===== config.mk =====
export PLATFORM = ihp-sg13g2
export DESIGN_NAME = riscv_issue_ctrl
export DESIGN_NICKNAME = d
export VERILOG_FILES = /design/src/rtl/riscv_issue_ctrl.sv
export SDC_FILE = /design/constraint.sdc
export NUM_CORES = 1
export LEC_CHECK = 0
export BUFFER_PORTS_ARGS = -buffer_cell sg13g2_buf_2
export CORE_MARGIN = 25
export CORE_UTILIZATION = 55
export CTS_BUF_LIST = sg13g2_buf_4 sg13g2_buf_8
export DETAILED_ROUTE_END_ITERATION = 12
export PLACE_DENSITY_LB_ADDON = 0.05
export SYNTH_ARGS = -nofsm -noshare
export SYNTH_HDL_FRONTEND = slang
export SYNTH_SLANG_ARGS = --single-unit

===== constraint.sdc =====
create_clock -name clk -period 3.1 [get_ports clk]
set_input_delay 0 -clock clk [delete_from_list [all_inputs] [get_ports clk]]
set_output_delay 0 -clock clk [all_outputs]
set_load 0.02 [all_outputs]

===== src/rtl/riscv_issue_ctrl.sv =====
// Issue/hazard controller in front of riscv_ex: one-per-cycle issue, per-register load
// scoreboard for load-use stalls, registered forwarding selects and a saturating stall counter.
module riscv_issue_ctrl #(
  parameter int REGA   = 5,
  parameter int MEMLAT = 2,
  parameter int CNTW   = 16
) (
  input  logic            clk,
  input  logic            rst,
  input  logic            id_valid,
  output logic            id_ready,
  input  logic [REGA-1:0] id_rs1,
  input  logic [REGA-1:0] id_rs2,
  input  logic            id_use_rs1,
  input  logic            id_use_rs2,
  input  logic [REGA-1:0] id_rd,
  input  logic            id_we,
  input  logic            id_is_load,
  input  logic            flush,
  output logic            ex_valid,
  output logic [REGA-1:0] ex_rdi,
  output logic [1:0]      fwd_a,
  output logic [1:0]      fwd_b,
  output logic [CNTW-1:0] stall_cnt
);

  localparam int NREG = 1 << REGA;
  localparam int LW   = (MEMLAT < 1) ? 1 : $clog2(MEMLAT + 1);

  localparam logic [1:0] SEL_RF = 2'd0;
  localparam logic [1:0] SEL_EX = 2'd1;
  localparam logic [1:0] SEL_WB = 2'd2;

  logic [LW-1:0]   lcnt [NREG];

  logic            ex_we;
  logic            ex_load;
  logic            wb_valid;
  logic [REGA-1:0] wb_rd;
  logic            wb_we;
  logic            wb_load;

  logic            busy_rs1;
  logic            busy_rs2;
  logic            hazard;
  logic            issue;
  logic            load_set;
  logic            stall_now;
  logic [1:0]      fwd_a_nxt;
  logic [1:0]      fwd_b_nxt;

  // A source is blocked while a load to it has not yet reached the regfile.
  always_comb begin
    busy_rs1  = id_use_rs1 && (id_rs1 != '0) && (lcnt[id_rs1] != '0);
    busy_rs2  = id_use_rs2 && (id_rs2 != '0) && (lcnt[id_rs2] != '0);
    hazard    = busy_rs1 || busy_rs2;
    id_ready  = ~hazard;
    issue     = id_valid && id_ready && !flush;
    load_set  = issue && id_is_load && id_we && (id_rd != '0);
    stall_now = id_valid && !id_ready && !flush;
  end

  // Loaded values never come from a forwarding path; only ALU results in EX/WB qualify.
  always_comb begin
    fwd_a_nxt = SEL_RF;
    fwd_b_nxt = SEL_RF;
    if (issue && id_use_rs1 && (id_rs1 != '0)) begin
      if (ex_valid && ex_we && !ex_load && (ex_rdi == id_rs1)) begin
        fwd_a_nxt = SEL_EX;
      end else if (wb_valid && wb_we && !wb_load && (wb_rd == id_rs1)) begin
        fwd_a_nxt = SEL_WB;
      end
    end
    if (issue && id_use_rs2 && (id_rs2 != '0)) begin
      if (ex_valid && ex_we && !ex_load && (ex_rdi == id_rs2)) begin
        fwd_b_nxt = SEL_EX;
      end else if (wb_valid && wb_we && !wb_load && (wb_rd == id_rs2)) begin
        fwd_b_nxt = SEL_WB;
      end
    end
  end

  always_ff @(posedge clk) begin
    if (rst) begin
      ex_valid <= 1'b0;
      ex_rdi   <= '0;
      ex_we    <= 1'b0;
      ex_load  <= 1'b0;
      wb_valid <= 1'b0;
      wb_rd    <= '0;
      wb_we    <= 1'b0;
      wb_load  <= 1'b0;
      fwd_a    <= SEL_RF;
      fwd_b    <= SEL_RF;
    end else begin
      ex_valid <= issue;
      ex_rdi   <= issue ? id_rd : '0;
      ex_we    <= issue && id_we;
      ex_load  <= issue && id_is_load;
      wb_valid <= ex_valid;
      wb_rd    <= ex_rdi;
      wb_we    <= ex_we;
      wb_load  <= ex_load;
      fwd_a    <= fwd_a_nxt;
      fwd_b    <= fwd_b_nxt;
    end
  end

  // A new load restarts its register's countdown even if one is already pending.
  always_ff @(posedge clk) begin
    if (rst) begin
      for (int i = 0; i < NREG; i++) begin
        lcnt[i] <= '0;
      end
    end else begin
      for (int i = 0; i < NREG; i++) begin
        if (load_set && (id_rd == REGA'(i))) begin
          lcnt[i] <= LW'(MEMLAT);
        end else if (lcnt[i] != '0) begin
          lcnt[i] <= lcnt[i] - LW'(1);
        end
      end
    end
  end

  always_ff @(posedge clk) begin
    if (rst) begin
      stall_cnt <= '0;
    end else if (stall_now && (stall_cnt != '1)) begin
      stall_cnt <= stall_cnt + CNTW'(1);
    end
  end

endmodule

=== Word-level counts from Yosys, hierarchy flattened ===
Memory sizes are Yosys's and may differ from the RTL's.
Index checks and enable logic that the tools add are counted.

* Bits in registers: 36
* RAM bits: 64
* Input bits: 23
* Output and inout port bits: 27
* Word-level logic and storage cells: 549
* Memories kept: 1

{| class="wikitable"
|+ Memories
! name !! depth !! width !! read ports !! clocked after Yosys merged registers in !! wr ports !! RTL line !! source
|-
| lcnt || 32 || 2 || 34 || 0 || 32 || 34 || <nowiki>logic [LW-1:0] lcnt [NREG];</nowiki>
|}

* Add/subtract/negate cells: 33
* Equal/unequal tests: 36
* Muxes and demuxes: 294
* Bitwise gates (word level): 68
* Reduce and logical (&&, ||, !) cells: 104

{| class="wikitable"
|+ Operators with widths
! cell !! count
|-
| $mux W1 || 228
|-
| $mux W2 || 66
|-
| $eq A5 B5 Y1 const B || 16
|-
| $reduce_bool A2 Y1 || 34
|-
| $or A1 B1 Y1 || 64
|-
| $sub A2 B1 Y2 const B || 32
|-
| $logic_and A1 B1 Y1 || 57
|-
| $eq A5 B4 Y1 const B || 8
|-
| $eq A5 B3 Y1 const B || 4
|-
| $eq A5 B5 Y1 || 4
|-
| $add A16 B1 Y16 const B || 1
|-
| $ne A16 B16 Y1 const B || 1
|-
| $reduce_bool A5 Y1 || 3
|-
| $eq A5 B2 Y1 const B || 2
|-
| $reduce_or A2 Y1 || 3
|-
| $reduce_or A3 Y1 || 2
|-
| $eq A5 B1 Y1 const B || 1
|-
| $logic_not A5 Y1 || 1
|-
| $not A1 Y1 || 4
|-
| $logic_not A1 Y1 || 3
|-
| $logic_or A1 B1 Y1 || 1
|}

=== Depth between registers and ports, before layout ===
Gate-level depths: netlist (run 1).

* Depth after elaboration: 16
* Depth in mapped cells: 11
* Mapped depth without buffers: 8

=== Worst setup path before layout (run 1) ===
No wires, ideal clock.

* Kind: reg2reg
* Start: memory lcnt[7][0] in the netlist's numbering
* End: register fwd_b[0]
* Library setup time: 0.136 ns
* Arrival: 1.256 ns
* Data required time: 2.964 ns
* Slack: 1.707 ns
* Stages on the path, launching flop included: 10
* Path buffers: 2
* Period minus slack after synthesis: 1.393 ns
* Path through: dfrbpq_1 > nor2_1 > mux4_1 > a21oi_1 > a221oi_1 > or3_1 > buf_8 > nand2_2 > buf_8 > nor4_2

{| class="wikitable"
|+ RTL lines
! item !! RTL line !! source
|-
| from (decl) || 34 ||
|-
| to (signal assigned) || 105 || <nowiki>fwd_b <= fwd_b_nxt;</nowiki>
|-
| to (decl) || 23 || <nowiki>output logic [1:0] fwd_b,</nowiki>
|}

=== Final worst setup path (run 1) ===
* Start: input id_rs2[2]
* End: register fwd_b[0]

* Cells in the longest elaborated chain, start to end: 11
* Elaborated cells on any way between the ends: 16
* Those cells by class: eq/ne (1); mux (1); bitwise (2); reduce/logical (11); memory (1)

{| class="wikitable"
|+ Ends and longest elaborated chain
! item !! RTL line !! source
|-
| from (decl) || 13 || <nowiki>input logic [REGA-1:0] id_rs2,</nowiki>
|-
| $mem_v2 Z32 W2 / $reduce_bool A5 Y1 (equally long branches) || -- ||
|-
| $reduce_bool A2 Y1 / $logic_and A1 B1 Y1 (equally long branches) || 55 || <nowiki>busy_rs2 = id_use_rs2 && (id_rs2 != '0) && (lcnt[id_rs2] != '0);</nowiki>
|-
| $logic_and A1 B1 Y1 || 55 ||
|-
| $logic_or A1 B1 Y1 || 56 || <nowiki>hazard = busy_rs1 || busy_rs2;</nowiki>
|-
| $not A1 Y1 || 57 || <nowiki>id_ready = ~hazard;</nowiki>
|-
| $logic_and A1 B1 Y1 (2 in a row) || 58 || <nowiki>issue = id_valid && id_ready && !flush;</nowiki>
|-
| $logic_and A1 B1 Y1 (2 in a row) || 74 || <nowiki>if (issue && id_use_rs2 && (id_rs2 != '0)) begin</nowiki>
|-
| $not A1 Y1 (no source line) || -- ||
|-
| $reduce_or A2 Y1 (no source line) || -- ||
|}

Parallel ways exist; a longest one is shown, timed or not.
A chain may end at the register's enable or synchronous reset.

==> results of run 1 <==
sequential cells by signal, indices dropped and copies added, names as in the netlist:
signal,cells
ex_valid,1
wb_valid,1
wb_rd,5
lcnt,64
stall_cnt,16
ex_load,1
ex_we,1
ex_rdi,5
wb_load,1
wb_we,1
fwd_b,2
fwd_a,2
power breakdown:
group / switching, mW / internal (mW)
registers: 0.00353 / 1.75
clock network: 0.346 / 0.402
logic: 0.113 / 0.0642
per-stage QoR:
| step | cell area [um2] | power, mW | utilization | hold WS, ps | std cells |
|---|---|---|---|---|---|
| 2_1_floorplan | 11000 | 1.91 | - | 112 | 714 |
| 3_3_place_gp | 11100 | 1.93 | 0.615 | 214 | 753 |
| 3_5_place_dp | 11100 | 1.94 | 0.615 | 219 | 753 |
| 4_1_cts | 11800 | 2.69 | 0.656 | 4.23 | 799 |
| 5_1_grt | 11800 | 2.75 | 0.656 | 21.4 | 799 |
| 6_report | 11800 | 2.68 | 0.656 | 17.3 | 799 |
how the worst min path moves through the flow:
| stage | start | to | cells past startpoint |
|---|---|---|---|
| after floorplan | id_rd[0] | ex_rdi[0]$_SDFF_PP0_ | 2 |
| after global placement | id_rd[0] | ex_rdi[0]$_SDFF_PP0_ | 3 |
| after detailed placement | id_rd[0] | ex_rdi[0]$_SDFF_PP0_ | 3 |
| after CTS | id_rs2[1] | fwd_b[1]$_SDFF_PP0_ | 5 |
| after global routing | id_rs2[1] | fwd_b[1]$_SDFF_PP0_ | 5 |
| final | id_rs2[1] | fwd_b[1]$_SDFF_PP0_ | 5 |
synth_stat cells (14+ instances only):
master / number / area (um2)
nor2b_1: 28 / 254
nand2_1: 30 / 218
dfrbpq_1: 100 / 4900
nand3_1: 65 / 590
and2_1: 14 / 127
mux2_1: 16 / 290
nor2_1: 60 / 435
a21oi_1: 39 / 354
buf_1: 18 / 131
o21ai_1: 41 / 372
inv_1: 48 / 261
nor3_1: 14 / 127
nor4_1: 25 / 272
kinds of logic after synthesis:
family	count (synthesis)	share of synthesized area
AND/OR/NAND/NOR	275	0.248
flip-flops	100	0.476
AO/OA/AOI/OAI	99	0.0943
buffers and inverters	94	0.0874
multiplexers	26	0.0652
XOR/XNOR	20	0.0282
other	1	0.000705
cell usage in the layout (no fill, tap or decap), types with 7 or more instances in the layout:
| master | n |
|---|---|
| nand2_1 | 30 |
| buf_1 | 33 |
| o21ai_1 | 41 |
| dfrbpq_1 | 100 |
| mux4_1 | 10 |
| nor2b_1 | 28 |
| tiehi | 100 |
| a21o_1 | 7 |
| buf_8 | 16 |
| a21oi_1 | 39 |
| nand3_1 | 65 |
| nor3_1 | 14 |
| nor2_1 | 60 |
| inv_1 | 60 |
| xor2_1 | 10 |
| mux2_1 | 16 |
| nor4_1 | 25 |
| a221oi_1 | 7 |
| nand4_1 | 11 |
| and2_1 | 14 |
| nor4_2 | 7 |
| dlygate4sd3_1 | 17 |
| buf_2 | 49 |
| xnor2_1 | 10 |
worst max-delay path, cell delays in order:
cell and delay [ps]:
dlygate4sd3_1 350, buf_2 120, buf_1 160, buf_1 240
inv_8 60, mux4_1 210, a21oi_1 70, a221oi_1 290
or3_1 230, buf_1 200, nand2_2 170, buf_1 180
nor4_2 170, dlygate4sd3_1 410
layout make-up:
type,count,share of cell area
clock inverter,12,0.00552
tie,100,0.0614
inverter,51,0.0252
multi-input combinational,420,0.379
clock buffer,17,0.0331
timing repair buffer,99,0.0813
sequential,100,0.414
layer usage:
layer,part of all wire,up-vias,global-route usage
Metal1,-,2480,-
Metal2,0.50,2171,0.205
Metal4,0.043,2,0.00482
Metal5,0.00029,-,0
Metal3,0.45,154,0.133
==> reports/results.md, run 1 <==
| Group | Metric | Value |
|:---|:---|:---|
| route | Iteration count of the initial detailed-routing pass | 4 |
| route | Total Routed Length | 21000 um |
| final layout | Growth of design area from synthesis to finish | 14.9% |
| hold path | Worst hold path type | input pin to flop |
| setup path | Reg-to-reg setup timing slack | 680 ps |
| route | Count of unresolved DRC violations after routing | 0 |
| placed design | Detailed Place HPWL | 16200 um |
| final layout | Sequential cell area | 4900 um2 |
| setup path | Setup crit start | id_rs2[2] |
| setup path | Sort of element at the end of the critical path | flop |
| floorplanning | Die height | 187 um |
| floorplanning | Die area | 34900 um2 |
| route | Per-cell routed wire length | 26.3 um |
| setup path | Critical Setup Path Class | input pin to flop |
| floorplanning | I/O pin count | 50 |
| final layout | NumNets Final | 812 |
| synth | Synthesized area per cell | 16.7 um2 |
| global route | Maximum number of pins on one net before global-route repair | 17 |
| setup path | Cell count of the worst reg-to-reg path | 10 |
| sta | Number of max-fanout violations in the final report | 1 |
| sta | Setup Viol. Count Final | 0 |
| setup path | Critical R2R Capture | fwd_b[0]$_SDFF_PP0_ |
| pwr | Static leakage | 442 nW |
| route | Detailed Route Iter0 Violations | 294 |
| route | Count of vias placed by the detailed router | 4807 |
| sta | Pins Over Slew Limit | 0 |
| synth | Most common flop cell mapped by yosys | dfrbpq_1 |
| route | Remaining number of nets flagged by the antenna check after routing | 0 |
| route | Routed Metal4 length | 901 um |
| floorplanning | Starting utilization of the core area | 0.571 |
| run status | Violated checks | fanout limit |
| sta | Tmin final | 2650 ps |
| setup path | Largest fanout on the critical path | 7 |
| clock network | Maximum clock path buffer count | 2 |
| clock network | Total clock sinks | 100 |
| route | Metal3 routed wirelength | 9530 um |
| synth | Syn Inst Count | 615 |
| final layout | Count of fill cells added during filler insertion | 907 |
| route | Sum of routed wire segments on Metal2 | 10600 um |
| sta | Headroom to the max-slew limit | 0.761 |
| floorplanning | Number of placement rows | 35 |
| global route | GR Overflow Total | 0 |
| placed design | Pre-CTS setup slack | 926 ps |
| floorplanning | Std-Cell Core Area | 18000 um2 |
| sta | Smallest setup slack after layout | 449 ps |
| placed design | RePlAce Congestion | 0.498 |
| floorplanning | Overall die width | 187 um |
| clock network | Worst-path clk slew | 40 ps |
| run status | Result of the run | complete, but fails checks |
| clock network | TritonCTS clock tree | done |
| final layout | Number of antenna repair diodes | 0 |
| sta | Worst clock skew | 9.07 ps |
| final layout | Area taken by multi-input logic gates | 4490 um2 |
| sta | RSZ-0062 raised after global routing | no |
| sta | Number of hold violations in the final report | 0 |
| sta | Part of the cycle the worst path needs | 0.855 |
| clock network | Hold_buf cts | 17 |
| synth | Cell area after synthesis | 10300 um2 |
| setup path | Arrival time at the worst endpoint | 2870 ps |
| placed design | Number of buffers inserted by port buffering | 49 |
| route | Vias per Instance | 6.02 |
| synth | Distinct cells, synth | 39 |
| clock network | CTS buffer count | 17 |
| pwr | IR drop worst, VDD | 0.00310 V |
| floorplanning | Count of inserted tapcells | 0 |
| setup path | Source of the worst register-to-register timing path | lcnt[23][0]$_SDFFCE_PP0P_ |
| clock network | CTS-repair resized insts | 0 |
| setup path | CP endpoint | fwd_b[0]$_SDFF_PP0_ |
| clock network | Postcts setup bufs | 0 |
| sta | Fmax achieved | 0.377 GHz |
| final layout | Ratio of cells with drive above 1 in the final layout | 0.103 |
| global route | Via count of the first global-routing pass | 4959 |
| setup path | Required time worst endpoint | 3320 ps |
| sta | Setup TNS | 0 ps |
| flow run | Total of max-cap violations | 0 |
| pwr | Power density of the placed cells | 226 nW/um2 |
| global route | Number of antenna violations at the first check in global routing | 0 |
| synth | Yosys warnings | 1 |
| global route | Global-route total usage across every layer | 0.0836 |
| sta | Actual slew at the worst max-slew pin | 600 ps |
| setup path | CP Launch Type | input pin |
| global route | Global-route wire length before repair | 32800 um |
| clock network | Total number of H-tree levels | 4 |
| clock network | Latest clock arrival within the worst-skew pair | 350 ps |
| clock network | Clk Tree Root Cell | buf_4 |
| synth | Number of storage elements in the synthesis netlist | 100 |
| synth | Sequential-to-total area share from yosys stat | 0.476 |
Power figures use the tool's default switching activity.
==> inputs of run 2 (changes only) <==
==> constraint.sdc (replaced) <==
create_clock -name clk -period 3.1 [get_ports clk]
set_input_delay 0.31 -clock clk [delete_from_list [all_inputs] [get_ports clk]]
set_output_delay 0.31 -clock clk [all_outputs]
set_load 0.02 [all_outputs]
==> run 2 against run 1 <==
The run still ends with fanout limit unresolved. Count of clock-buffer cells in the layout is the same. Critical path depth shrank 5. Largest cell class unchanged. Total power shrank 0.53%. Critical endpoint is now id_ready. Wire length grew 1.3%. Cell count shrank 1.6%. Setup slack gained 330 ps. Sequential share of layout area grew 0.89 points. Highest routed layer is now Metal4. First-iteration DRC count grew 21%. Critical path type is now flop to primary output.
==> reports/results.md, run 2 (synthesis gave the netlist of run 1 again) <==
| Group | Metric | Value |
|:---|:---|:---|
| global route | Global-route total usage across every layer | 0.0845 |
| pwr | Internal portion of total power | 2.21 mW |
| floorplanning | Count of inserted tapcells | 0 |
| setup path | Largest stage delay, worst path | 280 ps |
| clock network | Total number of H-tree levels | 4 |
| setup path | Critical path's top delay family | simple AND/OR/NAND/NOR gates |
| flow run | Total of max-cap violations | 0 |
| setup path | Worst Path Buf+Inv | 3 |
| pwr | Power share of the clock group | 0.280 |
| final layout | Largest register FFs | 64 |
| sta | Setup TNS | 0 ps |
| global route | GR Overflow Total | 0 |
| floorplanning | Number of placement rows | 35 |
| pwr | Post-route total power | 2.66 mW |
| final layout | Register name with the most flops | lcnt |
| pwr | Static leakage | 452 nW |
| sta | Worst clock skew | 4.69 ps |
| sta | RSZ-0062 raised after global routing | no |
| floorplanning | Overall die width | 187 um |
| setup path | CP Launch Type | flop |
| final layout | Number of antenna repair diodes | 0 |
| clock network | CTS-repair resized insts | 0 |
| placed design | RePlAce Congestion | 0.497 |
| setup path | Required time worst endpoint | 2790 ps |
| clock network | Postcts setup bufs | 0 |
| clock network | TritonCTS clock tree | done |
| final layout | Growth of design area from synthesis to finish | 12.5% |
| sta | Tmin final | 2320 ps |
| global route | Metal3 Use GR | 0.134 |
| final layout | Commonest cells after routing, fill and taps aside | 100 x dfrbpq_1, 100 x tiehi, 65 x nand3_1 |
| route | Iteration count of the initial detailed-routing pass | 4 |
| sta | Smallest setup slack after layout | 778 ps |
| floorplanning | Starting utilization of the core area | 0.571 |
| clock network | Hold_buf cts | 0 |
| pwr | Sequential group share of total power | 0.658 |
| pwr | Net switching power | 0.457 mW |
| sta | Pins Over Slew Limit | 0 |
| hold path | Worst hold path type | input pin to flop |
| clock network | Total clock sinks | 100 |
| clock network | CTS buffer count | 17 |
| global route | Via count of the first global-routing pass | 4844 |
| setup path | Cell-by-cell listing of the critical path | nor2_1 -> mux4_1 -> a21oi_1 -> a221oi_1 -> or3_1 -> buf_1 -> nand2_2 -> inv_4 -> buf_2 |
| route | Total Routed Length | 21300 um |
| setup path | Largest fanout on the critical path | 8 |
| sta | Number of max-fanout violations in the final report | 1 |
| final layout | Filler-free cell count of the finished design | 786 |
| sta | Headroom to the max-slew limit | 0.774 |
| route | Count of vias placed by the detailed router | 4809 |
| final layout | Ratio of cells with drive above 1 in the final layout | 0.104 |
| setup path | Reg-to-reg setup timing slack | 1050 ps |
| hold path | Hold path start | id_rd[0] |
| route | Per-cell routed wire length | 27.1 um |
| setup path | Critical Setup Path Class | flop to primary output |
| global route | Metal4 GRT Util | 0.00221 |
| pwr | Net switching fraction of the power | 0.172 |
| global route | Maximum number of pins on one net before global-route repair | 17 |
| floorplanning | Die area | 34900 um2 |
| placed design | Pre-CTS setup slack | 731 ps |
| route | Detailed Route Iter0 Violations | 355 |
| setup path | Setup crit start | lcnt[3][0]$_SDFFCE_PN0P_ |
| clock network | Latest clock arrival within the worst-skew pair | 340 ps |
| run status | Result of the run | complete, but fails checks |
| global route | Layer with the highest usage | Metal2 |
| sta | Number of hold violations in the final report | 0 |
| floorplanning | I/O pin count | 50 |
| setup path | Sort of element at the end of the critical path | primary output |
| clock network | Worst-path clk slew | 40 ps |
| global route | Global-route Metal2 utilization | 0.210 |
| floorplanning | Die height | 187 um |
| final layout | Final Util | 0.642 |
| placed design | Number of buffers inserted by port buffering | 49 |
| sta | Part of the cycle the worst path needs | 0.749 |
| global route | Number of antenna violations at the first check in global routing | 0 |
| final layout | Largest registers in the final layout | lcnt: 64 flops, stall_cnt: 16 flops |
| pwr | IR drop worst, VDD | 0.00291 V |
| sta | Setup Viol. Count Final | 0 |
| placed design | Detailed Place HPWL | 16500 um |
| placed design | Total placed cells including tap cells | 757 |
| final layout | Post-Layout Inst Area | 11600 um2 |
| final layout | NumNets Final | 799 |
| route | Count of unresolved DRC violations after routing | 0 |
| run status | Violated checks | fanout limit |
| route | Vias per Instance | 6.12 |
| setup path | Arrival time at the worst endpoint | 2010 ps |
| pwr | Relative contribution of combinational cells to total power | 0.063 |
| setup path | Source of the worst register-to-register timing path | lcnt[3][0]$_SDFFCE_PN0P_ |
| floorplanning | Std-Cell Core Area | 18000 um2 |
| route | Remaining number of nets flagged by the antenna check after routing | 0 |
| sta | Fmax achieved | 0.431 GHz |
| global route | Global-route wire length before repair | 33000 um |
| setup path | CP max-delay cell | a221oi_1 |
| pwr | Power density of the placed cells | 230 nW/um2 |
| sta | Actual slew at the worst max-slew pin | 566 ps |
| sta | Hold Worst Slack | 207 ps |
| placed design | Area post-placement | 11100 um2 |
| clock network | Maximum clock path buffer count | 2 |
| clock network | Clk Tree Root Cell | buf_4 |
==> run 2: changes by cell type in the layout (fill, tap and decap cells not counted) <==
cell / change
buf_1: +4
dlygate4sd3_1: -17
==> run 2: tightest hold or removal path: stages <==
cell and delay (ps):
buf_2 70, inv_1 70, nor3_1 60
==> run 2: path summary, 6_finish.rpt <==
| kind | depth (start not counted) | endpoint |
|---|---|---|
| max | 9 | id_ready |
| min | 3 | ex_rdi[0]$_SDFF_PP0_ |
| max reg2reg | 10 | fwd_b[1]$_SDFF_PP0_ |
| min reg2reg | 1 | wb_we$_SDFF_PP0_ |
==> run 2: area by class of cell <==
type,count,area [um2]
repair buffers,86,713
flip-flops and latches,100,4900
tie cells,100,726
fillers,914,6460
multi-input cells,420,4490
inverters,51,298
clock inverters,12,65.3
clock buffers,17,392
==> run 2: power groups by stage <==
stage,sequential [mW],clock [mW],combinational (mW)
finish,1.75,0.745,0.167
global placement,1.77,0,0.160
floorplan,1.77,0,0.137
global route,1.75,0.810,0.185
detailed placement,1.77,0,0.163
CTS,1.75,0.761,0.164
==> run 2: layer usage <==
layer / vias up / wire length, um
Metal5: - / 0
Metal4: 0 / 858
Metal3: 140 / 9500
Metal2: 2219 / 10900
Metal1: 2450 / -
